$ cat src/rtl/axi_xbar_id_tracker.sv
// axi_xbar_id_tracker
// Per-ID outstanding-transaction tracker for one crossbar demux port.
// Each table entry (indexed by the low LOOKUP_BITS of the ID) holds an
// in-flight count and the slave select that the ID is currently routed to.
// The demux queries the table combinationally and stalls any same-ID request
// that would target a different slave. This keeps AXI same-ID responses in order.
// IDs that alias on the index bits share an entry. That is conservative, but safe.
module axi_xbar_id_tracker #(
  parameter  int unsigned ID_WIDTH    = 6,
  parameter  int unsigned LOOKUP_BITS = 4,
  parameter  int unsigned MAX_TRANS   = 8,
  parameter  int unsigned NUM_SLV     = 4,
  localparam int unsigned SEL_WIDTH   = (NUM_SLV > 1) ? $clog2(NUM_SLV) : 1,
  localparam int unsigned CNT_WIDTH   = $clog2(MAX_TRANS + 1),
  localparam int unsigned TOT_WIDTH   = $clog2((2 ** LOOKUP_BITS) * MAX_TRANS + 1)
) (
  input  logic                 clk_i,
  input  logic                 rst_i,
  // query port
  input  logic [ID_WIDTH-1:0]  lookup_id_i,
  output logic [SEL_WIDTH-1:0] lookup_sel_o,
  output logic                 lookup_occupied_o,
  output logic                 lookup_full_o,
  // accepted transaction
  input  logic                 push_i,
  input  logic [ID_WIDTH-1:0]  push_id_i,
  input  logic [SEL_WIDTH-1:0] push_sel_i,
  // completed transaction
  input  logic                 pop_i,
  input  logic [ID_WIDTH-1:0]  pop_id_i,
  // aggregate status and sticky errors
  output logic                 any_outstanding_o,
  output logic [TOT_WIDTH-1:0] tot_cnt_o,
  output logic                 overflow_o,
  output logic                 underflow_o,
  output logic                 mismatch_o
);

  localparam int unsigned ENTRIES = 2 ** LOOKUP_BITS;

  localparam logic [CNT_WIDTH-1:0] CNT_ZERO = {CNT_WIDTH{1'b0}};
  localparam logic [CNT_WIDTH-1:0] CNT_ONE  = CNT_WIDTH'(1);
  localparam logic [CNT_WIDTH-1:0] CNT_MAX  = CNT_WIDTH'(MAX_TRANS);
  localparam logic [TOT_WIDTH-1:0] TOT_ZERO = {TOT_WIDTH{1'b0}};
  localparam logic [TOT_WIDTH-1:0] TOT_ONE  = TOT_WIDTH'(1);
  localparam logic [SEL_WIDTH-1:0] SEL_ZERO = {SEL_WIDTH{1'b0}};

  // ---------------------------------------------------------------------------
  // State
  // ---------------------------------------------------------------------------
  logic [CNT_WIDTH-1:0] cnt_q [ENTRIES];
  logic [CNT_WIDTH-1:0] cnt_d [ENTRIES];
  logic [SEL_WIDTH-1:0] sel_q [ENTRIES];
  logic [SEL_WIDTH-1:0] sel_d [ENTRIES];
  logic [TOT_WIDTH-1:0] tot_q;
  logic [TOT_WIDTH-1:0] tot_d;
  logic                 overflow_q;
  logic                 overflow_d;
  logic                 underflow_q;
  logic                 underflow_d;
  logic                 mismatch_q;
  logic                 mismatch_d;

  // ---------------------------------------------------------------------------
  // Index extraction and select normalisation
  // ---------------------------------------------------------------------------
  logic [LOOKUP_BITS-1:0] lookup_idx_s;
  logic [LOOKUP_BITS-1:0] push_idx_s;
  logic [LOOKUP_BITS-1:0] pop_idx_s;
  logic [SEL_WIDTH-1:0]   push_sel_s;

  assign lookup_idx_s = lookup_id_i[LOOKUP_BITS-1:0];
  assign push_idx_s   = push_id_i[LOOKUP_BITS-1:0];
  assign pop_idx_s    = pop_id_i[LOOKUP_BITS-1:0];

  // The upper ID bits only matter to the demux. Aliasing IDs share an entry.
  if (ID_WIDTH > LOOKUP_BITS) begin : g_unused_id
    logic unused_id_bits_s;
    assign unused_id_bits_s = ^{lookup_id_i[ID_WIDTH-1:LOOKUP_BITS],
                                push_id_i[ID_WIDTH-1:LOOKUP_BITS],
                                pop_id_i[ID_WIDTH-1:LOOKUP_BITS]};
  end

  // A single-slave build has nowhere else to route, so its select is pinned to 0.
  if (NUM_SLV > 1) begin : g_multi_slv
    assign push_sel_s = push_sel_i;
  end else begin : g_single_slv
    logic unused_push_sel_s;
    assign unused_push_sel_s = ^push_sel_i;
    assign push_sel_s        = SEL_ZERO;
  end

  // ---------------------------------------------------------------------------
  // Push / pop qualification against the pre-edge state
  // ---------------------------------------------------------------------------
  logic [CNT_WIDTH-1:0] push_cnt_s;
  logic [SEL_WIDTH-1:0] push_cur_sel_s;
  logic [CNT_WIDTH-1:0] pop_cnt_s;
  logic                 push_full_s;
  logic                 push_conflict_s;
  logic                 pop_empty_s;
  logic                 push_ok_s;
  logic                 pop_ok_s;

  assign push_cnt_s     = cnt_q[push_idx_s];
  assign push_cur_sel_s = sel_q[push_idx_s];
  assign pop_cnt_s      = cnt_q[pop_idx_s];

  // Judge each request on the registered count. A same-entry pop therefore
  // neither frees room for, nor blocks, a push in the same cycle.
  always_comb begin
    push_full_s     = (push_cnt_s == CNT_MAX);
    push_conflict_s = (push_cnt_s != CNT_ZERO) && (push_cur_sel_s != push_sel_s);
    pop_empty_s     = (pop_cnt_s == CNT_ZERO);
    push_ok_s       = push_i && !push_full_s && !push_conflict_s;
    pop_ok_s        = pop_i && !pop_empty_s;
  end

  // ---------------------------------------------------------------------------
  // Entry update
  // ---------------------------------------------------------------------------
  logic [ENTRIES-1:0] push_hit_s;
  logic [ENTRIES-1:0] pop_hit_s;

  // Decode the accepted push and pop into one-hot entry strobes.
  always_comb begin
    push_hit_s             = {ENTRIES{1'b0}};
    pop_hit_s              = {ENTRIES{1'b0}};
    push_hit_s[push_idx_s] = push_ok_s;
    pop_hit_s[pop_idx_s]   = pop_ok_s;
  end

  // Next count and select per entry. A push and a pop on the same entry cancel
  // out. The select is kept when an entry drains, so it only moves on a push.
  always_comb begin
    for (int i = 0; i < ENTRIES; i++) begin
      cnt_d[i] = cnt_q[i];
      sel_d[i] = sel_q[i];
      case ({push_hit_s[i], pop_hit_s[i]})
        2'b10:   cnt_d[i] = cnt_q[i] + CNT_ONE;
        2'b01:   cnt_d[i] = cnt_q[i] - CNT_ONE;
        default: cnt_d[i] = cnt_q[i];
      endcase
      if (push_hit_s[i]) begin
        sel_d[i] = push_sel_s;
      end else begin
        sel_d[i] = sel_q[i];
      end
    end
  end

  // Aggregate count follows the net of the accepted operations.
  always_comb begin
    tot_d = tot_q;
    case ({push_ok_s, pop_ok_s})
      2'b10:   tot_d = tot_q + TOT_ONE;
      2'b01:   tot_d = tot_q - TOT_ONE;
      default: tot_d = tot_q;
    endcase
  end

  // Sticky error flags. Full and mismatch can fire together on one push.
  always_comb begin
    overflow_d  = overflow_q  || (push_i && push_full_s);
    mismatch_d  = mismatch_q  || (push_i && push_conflict_s);
    underflow_d = underflow_q || (pop_i && pop_empty_s);
  end

  // State register. Reset wins over any push or pop in the same cycle.
  always_ff @(posedge clk_i) begin
    if (rst_i) begin
      for (int i = 0; i < ENTRIES; i++) begin
        cnt_q[i] <= CNT_ZERO;
        sel_q[i] <= SEL_ZERO;
      end
      tot_q       <= TOT_ZERO;
      overflow_q  <= 1'b0;
      underflow_q <= 1'b0;
      mismatch_q  <= 1'b0;
    end else begin
      for (int i = 0; i < ENTRIES; i++) begin
        cnt_q[i] <= cnt_d[i];
        sel_q[i] <= sel_d[i];
      end
      tot_q       <= tot_d;
      overflow_q  <= overflow_d;
      underflow_q <= underflow_d;
      mismatch_q  <= mismatch_d;
    end
  end

  // ---------------------------------------------------------------------------
  // Outputs
  // ---------------------------------------------------------------------------
  // Zero-latency lookup so the demux can stall in the cycle the request arrives.
  always_comb begin
    lookup_sel_o      = sel_q[lookup_idx_s];
    lookup_occupied_o = (cnt_q[lookup_idx_s] != CNT_ZERO);
    lookup_full_o     = (cnt_q[lookup_idx_s] == CNT_MAX);
  end

  assign tot_cnt_o         = tot_q;
  assign any_outstanding_o = (tot_q != TOT_ZERO);
  assign overflow_o        = overflow_q;
  assign underflow_o       = underflow_q;
  assign mismatch_o        = mismatch_q;

endmodule

$ cat config.mk
export PLATFORM = ihp-sg13g2
export DESIGN_NAME = axi_xbar_id_tracker
export DESIGN_NICKNAME = d
export VERILOG_FILES = /design/src/rtl/axi_xbar_id_tracker.sv
export SDC_FILE = /design/constraint.sdc
export NUM_CORES = 1
export LEC_CHECK = 0
export ABC_AREA = 1
export BUFFER_PORTS_ARGS = -buffer_cell sg13g2_buf_2
export CORE_ASPECT_RATIO = 1.5
export CORE_MARGIN = 20
export CORE_UTILIZATION = 55
export CTS_BUF_LIST = sg13g2_buf_2
export CTS_CLUSTER_SIZE = 4
export DETAILED_ROUTE_END_ITERATION = 8
export PLACE_DENSITY_LB_ADDON = 0.12
export REMOVE_ABC_BUFFERS = 1
export SYNTH_ARGS = -nofsm -noshare
export SYNTH_HDL_FRONTEND = slang
export SYNTH_SLANG_ARGS = --single-unit
$ cat constraint.sdc
create_clock -name clk_i -period 3.2 [get_ports clk_i]
set_clock_uncertainty 0.1 [all_clocks]
set_input_delay 0.16 -clock clk_i [delete_from_list [all_inputs] [get_ports clk_i]]
set_output_delay 0.16 -clock clk_i [all_outputs]
set_load 0.005 [all_outputs]
Word level (Yosys, flattened, before mapping):

Memory sizes are Yosys's and may differ from the RTL's.
Index checks and enable logic that the tools add are counted.

* add/sub/neg operators: 34
* magnitude comparators: 4
* equal/unequal tests: 53
* multiplexer cells: 72
* bitwise logic cells: 34
* reductions and logical operators: 36

Operators by type and width (number)
* one-hot mux 4 bit (2 select lines): 16
* adder 4 x 1 -> 4 bit, second input constant: 16
* two-way mux 2 bit: 32
* two-way mux 4 bit: 16
* subtractor 4 x 1 -> 4 bit, second input constant: 16
* == test 2 x 1 -> 1 bit, second input constant: 17
* == test 2 bit, second input constant: 17
* bitwise AND 16 bit: 2
* OR 1 bit: 32
* AND reduction 2 bit: 16
* inequality test 1 bit, second input constant: 16
* one-hot mux 8 bit (2 select lines): 1
* < comparator 4 x 5 -> 1 bit, second input constant: 2
* logical AND 1 bit: 9
* adder 8 x 1 -> 8 bit, second input constant: 1
* demux 1 bit (select 4 bit): 2
* == test 4 bit, second input constant: 2
* >= comparator 4 x 1 -> 1 bit, second input constant: 2
* nonzero test 4 bit: 2
* nonzero test 8 bit: 1
* subtractor 8 x 1 -> 8 bit, second input constant: 1
* two-way mux 1 bit: 5
* zero test 4 bit: 1
* zero test 1 bit: 3
* other kinds (3): 5

* flip-flop bits (word level): 11
* memory bits (writable): 96
* input bits: 24
* word-level logic and storage cells: 239
* memories: 2

Memory list
* cnt_q: depth 16, bits a word 4, rd ports 19, clocked after Yosys merged registers in 0, wr ports 16, line 51 `logic [CNT_WIDTH-1:0] cnt_q [ENTRIES];`
* sel_q: depth 16, bits a word 2, rd ports 2, clocked after Yosys merged registers in 0, wr ports 16, line 53 `logic [SEL_WIDTH-1:0] sel_q [ENTRIES];`

Depth between registers and ports, before layout:

Gate-level depths: netlist of the first run.
An unclocked memory read counts as a cell.

* depth after elaboration: 9
* mapped depth: 30
* depth with buffers taken out: 27

Worst setup path after synthesis of the first run:

Ideal clock, no wire load.

* kind: input to register
* start point: input push_id_i[1]
* end point: memory cnt_q[13][3] (netlist bit)
* arrival: 1752 ps
* data required time: 2977 ps
* slack: 1226 ps
* cell stages on the path: 26
* cells stage by stage: buf_8 nor2_2 buf_8 nand2_2 nand2_2 nor2_2 nor2_2 nor2_2 nand2_2 nand2_2 nand2_2 nand2_2 nand2_2 nand2_2 inv_4 nand2_2 nor2_2 inv_2 nand3b_1 buf_4 xnor2_1 nand2_2 o21ai_1 nand4_1 nand2_1 a21oi_1

RTL lines
* from (decl): line 26 `input logic [ID_WIDTH-1:0] push_id_i,`
* to (decl): line 51

==> results.ini, run 1 <==
[finish]
register_area_sq_mm=0.00524
drive_gt1_frac=0.0988
fin_util=0.614
area_delta_synth_final_pct=8.17
nNetsFinal=1266
postLayoutCellArea_sq_mm=0.0150
fillers=1421
multi_input_area_sq_mm=0.00734
antennaDiodeCount=0
layout.cells.non_filler=1245

[synthesis]
ys_types=31
yosysSeqAreaShare=0.378
synthCells=1075
synth-seq-cells=107
ys_warn_count=1
ys.flop_type=dfrbpq_1
syn_area_sq_mm=0.0139
syn_area_per_cell_sq_um=12.9

[worst_setup_path]
crit_arrival_ns=2.60
worstRegToRegCells=21
cp-start-kind=register
critPathKind=reg2reg
end_kind=register
cp_data_required_time_ns=3.33
cp_max_fo=7
rrSetupSlack_ns=0.73

[timing]
fmax_mhz=405
fanout_violations=1
fin_crit_ns=2.47
rsz0062_at_grt=false
hold_viol_final=0
slew_headroom=0.829
fin_crit_sh=0.772
finalMaxSlewViolations=0
holdWs_ns=0.123
tightest_slew_ns=0.430
finalSetupTns_ns=0
finalSetupViolCount=0
setup_slack_ns=0.728

[clock_tree]
ctsHtreeMaxLevel=4
cts_setup_buffers=0
clk_path_buf_depth=2
insertion_delay_ns=0.35
cts_sinks=107
clockRootBuffer=buf_2
cts_buffers=17
postCtsHoldBufs=5
cts_tree=done
path_clk_slew_ns=0.09
post_cts_resized=0

[floorplan]
die_h_um=234
nWellTaps=0
die_w_um=170
start_util=0.568
io_pins=40
die_area_sq_mm=0.0397
core_area_sq_mm=0.0244
rows=50

[global_routing]
overflow=0
antenna_found_initial=0
grt_usage=0.0958
grt_max_degree=17
grt_first_pass_wirelength_mm=44.0
grt_pass1_vias=6928

[routing]
vias_per_cell=5.94
drcViolationCount=0
totalWireLength_mm=27.5
num_vias=7398
dr.pass1.iters=5
wl_per_cell_um=22.1
antenna_left=0
drt-initial-drc-count=481

[job]
drv_cap=0

[power_and_ir_drop]
p_seq_frac=0.738
switchingPower_uw=480
pwr-share-comb=0.102
total_power_mw=2.49
vdd_drop_max_v=0.00299
power_frac_clock=0.160
leakage_nw=624
p_per_area_mw_per_mm2=166
internal_power_mw=2.01
p_sw_frac=0.192

[placed_design]
place_worst_setup_slack_ns=0.516
hpwlAfterDp_mm=22.3
numPortBuffers=33
placed_area_sq_mm=0.0147
dpl.cell_count=1218
gp_congestion=0.512

[worst_hold_path]
holdPathStages=5
holdCritPathClass=in2reg

[outcome]
outcome=finished, violations left
violations=fanout limit

[area by class of cell]
cell class / instances / area share
tie: 107 / 0.0518
multi-input combinational: 801 / 0.490
sequential: 107 / 0.350
clock inverter: 5 / 0.00182
timing repair buffer: 82 / 0.0469
clock buffer: 17 / 0.0103
inverter: 126 / 0.0499
[critical path, cell delays in order (launching register included)]
cell and delay (ns):
dfrbpq_1 0.27, inv_4 0.04, nand3b_1 0.25, nand2_2 0.07, nand2_1 0.06, o21ai_1 0.09
nand2_1 0.09, nor2_2 0.11, a21oi_1 0.09, nand2_2 0.08, inv_4 0.05, nor2_2 0.11
buf_1 0.20, xor2_1 0.23, nand3_1 0.13, nand2_2 0.06, nand3_1 0.09, nand2_1 0.05
nand2_1 0.05, nand2_1 0.04, nor2b_1 0.03, nor2b_1 0.05
[registers in the layout, indices dropped and copies added, names as in the netlist]
signal and count:
overflow_o 1, mismatch_o 1, sel_q 32, underflow_o 1, tot_cnt_o 8, cnt_q 64
[final timing paths]
check,start,to
max,cnt_q[2][0],tot_cnt_o[7]
min,push_id_i[2],sel_q[13][1]
max reg2reg,cnt_q[2][0],tot_cnt_o[7]
min reg2reg,cnt_q[12][2],cnt_q[12][2]
[cell usage in the layout, fill, tap and decap left out, types with 9 or more instances in the layout]
cell type and n:
nand2_1 158, o21ai_1 158, a21oi_1 120, inv_1 107, dfrbpq_1 107, tiehi 107, nand3_1 88, nor2_1 75
buf_2 51, buf_1 43, xnor2_1 39, nand2_2 28, a22oi_1 20, inv_2 19, nor2_2 17, nor2b_1 16
and2_1 14, xor2_1 13, nor3_1 13, nand3b_1 9, nand2b_1 9, or2_1 9, and3_1 9
[cells by family (layout without fill, tap and decap cells)]
| family | count (synthesis) | in the layout | synth area share |
|---|---|---|---|
| other | 1 | 107 | 0.000524 |
| and+or+nand+nor | 450 | 450 | 0.276 |
| xor gates and xnor gates | 52 | 52 | 0.0545 |
| DFF | 107 | 107 | 0.378 |
| buffers and inverters | 166 | 230 | 0.0916 |
| AOI/OAI and AO/OA | 298 | 298 | 0.198 |
| muxes | 1 | 1 | 0.00131 |
[layer usage]
metal | GRT usage | wire length, um
Metal2 | 0.260 | 14700
Metal3 | 0.136 | 11200
Metal4 | 0.000918 | 1610
Metal5 | 0 | 63
[power groups by stage]
stage | Combinational, mW | Sequential, mW | Clock (mW)
finish | 0.255 | 1.84 | 0.399
floorplan | 0.154 | 1.88 | 0
global placement | 0.244 | 1.88 | 0
global route | 0.285 | 1.84 | 0.460
CTS | 0.252 | 1.84 | 0.421
detailed placement | 0.247 | 1.89 | 0
[cell usage after synthesis, types with 5 or more instances]
| library cell | count | share of area |
|---|---|---|
| dfrbpq_1 | 107 | 0.38 |
| xor2_1 | 13 | 0.014 |
| nor2b_1 | 16 | 0.010 |
| o21ai_1 | 158 | 0.10 |
| a22oi_1 | 20 | 0.016 |
| and2_1 | 14 | 0.0092 |
| or2_1 | 9 | 0.0059 |
| nand2_1 | 158 | 0.083 |
| nand2b_1 | 9 | 0.0059 |
| nor2_1 | 75 | 0.039 |
| xnor2_1 | 39 | 0.041 |
| a21oi_1 | 120 | 0.079 |
| buf_1 | 23 | 0.012 |
| inv_4 | 5 | 0.0039 |
| nand3_1 | 88 | 0.058 |
| nand3b_1 | 9 | 0.0083 |
| buf_8 | 13 | 0.022 |
| inv_1 | 102 | 0.040 |
| inv_2 | 19 | 0.010 |
| and3_1 | 9 | 0.0083 |
| nand2_2 | 28 | 0.022 |
| nor2_2 | 17 | 0.013 |
| nor3_1 | 13 | 0.0085 |
Power figures use the tool's default switching activity.
==> run 2: changes to the inputs <==
--- a/config.mk
+++ b/config.mk
@@ -5,7 +5,7 @@
 export SDC_FILE = /design/constraint.sdc
 export NUM_CORES = 1
 export LEC_CHECK = 0
-export ABC_AREA = 1
+export ABC_AREA = 0
 export BUFFER_PORTS_ARGS = -buffer_cell sg13g2_buf_2
 export CORE_ASPECT_RATIO = 1.5
 export CORE_MARGIN = 20
==> constraint.sdc (replaced) <==
create_clock -name clk_i -period 2.2 [get_ports clk_i]
set_clock_uncertainty 0.1 [all_clocks]
set_input_delay 0.11 -clock clk_i [delete_from_list [all_inputs] [get_ports clk_i]]
set_output_delay 0.11 -clock clk_i [all_outputs]
set_load 0.005 [all_outputs]
==> run 2 against run 1 <==
The flow still finishes with violations (fanout limit). Via count decreased by 10%. Worst setup slack got worse by 0.59 ns. Highest routed layer is now Metal4. Clock-buffer cell count unchanged. Sequential power increased by 45%. Synthesized cell count decreased by 20%.
==> results.ini, run 2 <==
[floorplan]
die_h_um=236
core_area_sq_mm=0.0252
die_w_um=171
rows=51
start_util=0.561
nWellTaps=0
io_pins=40
die_area_sq_mm=0.0404

[power_and_ir_drop]
internal_power_mw=3.01
leakage_nw=670
switchingPower_uw=688
power_frac_clock=0.158
pwr-share-comb=0.120
p_per_area_mw_per_mm2=240
vdd_drop_max_v=0.00300
p_seq_frac=0.722
p_sw_frac=0.186

[worst_setup_path]
cp-start-kind=register
cp_data_required_time_ns=2.34
cp_max_fo=6
crit_arrival_ns=2.20
end_kind=register
critPathKind=reg2reg

[routing]
totalWireLength_mm=27.3
drcViolationCount=0
num_vias=6656
dr.pass1.iters=4
drt-initial-drc-count=313
vias_per_cell=6.38
wl_per_cell_um=26.2
antenna_left=0

[timing]
fin_crit_ns=2.06
fin_crit_sh=0.935
holdWs_ns=0.0734
finalSetupViolCount=0
finalSetupTns_ns=0
tightest_slew_ns=0.391
hold_viol_final=0
finalMaxSlewViolations=0
fanout_violations=1
slew_headroom=0.844
fmax_mhz=486

[synthesis]
yosysSeqAreaShare=0.371
synth_area_leaders=dfrbpq_1 (37%), mux4_1 (8.1%), mux2_1 (5.9%)
syn_area_sq_mm=0.0141
synth_area_leader_cell=dfrbpq_1
ys_warn_count=1
ys_types=39
ys.flop_type=dfrbpq_1
syn_area_per_cell_sq_um=16.4
synth_most_common_cell=dfrbpq_1
synth_top_cells_by_count=dfrbpq_1 (107), nor2_1 (89), nand2_1 (58), mux2_1 (46), xnor2_1 (46)
synth_top_area_frac=0.371
synth-seq-cells=107
synthCells=861

[finish]
antennaDiodeCount=0
final_cell_mix=dfrbpq_1 (107), tiehi (107), nor2_1 (89)
largest_reg_flops=64
nNetsFinal=1064
fillers=1345
drive_gt1_frac=0.0968
area_delta_synth_final_pct=8.99
top_register=cnt_q

[global_routing]
antenna_found_initial=0
grt_first_pass_wirelength_mm=42.4
grt_max_degree=17
overflow=0
grt_pass1_vias=6328
grt_usage=0.0929

[clock_tree]
path_clk_slew_ns=0.10
insertion_delay_ns=0.37
clk_path_buf_depth=2
cts_sinks=107
cts_buffers=17
clockRootBuffer=buf_2
cts_tree=done
ctsHtreeMaxLevel=4

[placed_design]
numPortBuffers=33
hpwlAfterDp_mm=22.2
gp_congestion=0.500

[outcome]
outcome=finished, violations left
violations=fanout limit

[job]
drv_cap=0

[worst_hold_path]
holdCritPathClass=in2reg

-- run 2: cell types whose count changed in the layout (fill, tap and decap cells not counted), sizes merged, moves of 54 or more --
cell   delta
o21ai   -132
nand2   -128
inv     -100
a21oi    -72
nand3    -62
buf      +54
-- run 2: timing repair --
| item | CTS | global route |
|---|---|---|
| hold endpoints to repair | 18 | 0 |
| setup buffers | 0 | 7 |
| gates resized for setup | 0 | 3 |
| endpoints found under the setup margin | 0 | 10 |
| hold buffers | 6 | 0 |
-- run 2: logic make-up (layout without fill, tap and decap cells) --
family | after synthesis | after routing | synth area share
DFF | 107 | 107 | 0.371
other | 1 | 107 | 0.000514
xor gates and xnor gates | 69 | 69 | 0.0709
muxes | 76 | 76 | 0.140
AOI/OAI and AO/OA | 110 | 110 | 0.0806
and+or+nand+nor | 389 | 389 | 0.263
buffers and inverters | 109 | 185 | 0.0740
-- run 2: worst paths after layout --
path / to / depth (start not counted) / start / slack, ns
setup / recovery: cnt_q[15][2] / 9 / cnt_q[14][1] / 0.14
hold / removal: cnt_q[0][3] / 6 / pop_id_i[1] / 0.07
setup reg to reg: cnt_q[15][2] / 9 / cnt_q[14][1] / 0.14
hold reg to reg: underflow_o / 2 / underflow_o / 0.21
-- run 2: metal layers --
metal   wire (um)  global-route usage  vias to the layer above
Metal5          0                   0                        -
Metal1          -                   -                     3375
Metal3      10500               0.126                      221
Metal4       1600             0.00453                        0
Metal2      15200               0.256                     3060
-- run 2: metrics by stage --
| step | power, mW | utilization | worst slack [ns] | std cells | area [sq um] |
|---|---|---|---|---|---|
| 2_1_floorplan | 2.97 | - | 0.0798 | 884 | 14000 |
| 3_3_place_gp | 3.15 | 0.598 | 0.0588 | 1008 | 15000 |
| 3_5_place_dp | 3.16 | 0.598 | 0.0129 | 1008 | 15000 |
| 4_1_cts | 3.71 | 0.609 | 0.0783 | 1036 | 15300 |
| 5_1_grt | 3.83 | 0.612 | -0.00153 | 1043 | 15400 |
| 6_report | 3.70 | 0.612 | 0.143 | 1043 | 15400 |
-- run 2: area by class of cell --
type / count / area [sq um] / area share
inverter: 26 / 145 / 0.00943
clock inverter: 5 / 27.2 / 0.00177
timing repair buffer: 137 / 1200 / 0.0779
sequential: 107 / 5240 / 0.340
tie: 107 / 777 / 0.0504
multi-input combinational: 644 / 7860 / 0.510
clock buffer: 17 / 154 / 0.0100
-- run 2: worst max-delay path, cell delays in order, from the launching register on --
cell and delay [ns]:
dfrbpq_1 0.27, or4_1 0.14, a221oi_1 0.10, nor3_2 0.17, or3_1 0.15, buf_1 0.14, nand4_1 0.35, nor4_1 0.26
or3_1 0.15, and3_1 0.11
-- run 2: power by group through the flow --
stage | Sequential [mW] | Combinational, mW | Clock [mW]
finish | 2.67 | 0.444 | 0.584
detailed placement | 2.74 | 0.428 | 0
global route | 2.66 | 0.483 | 0.683
CTS | 2.67 | 0.436 | 0.607
global placement | 2.73 | 0.420 | 0
floorplan | 2.73 | 0.244 | 0
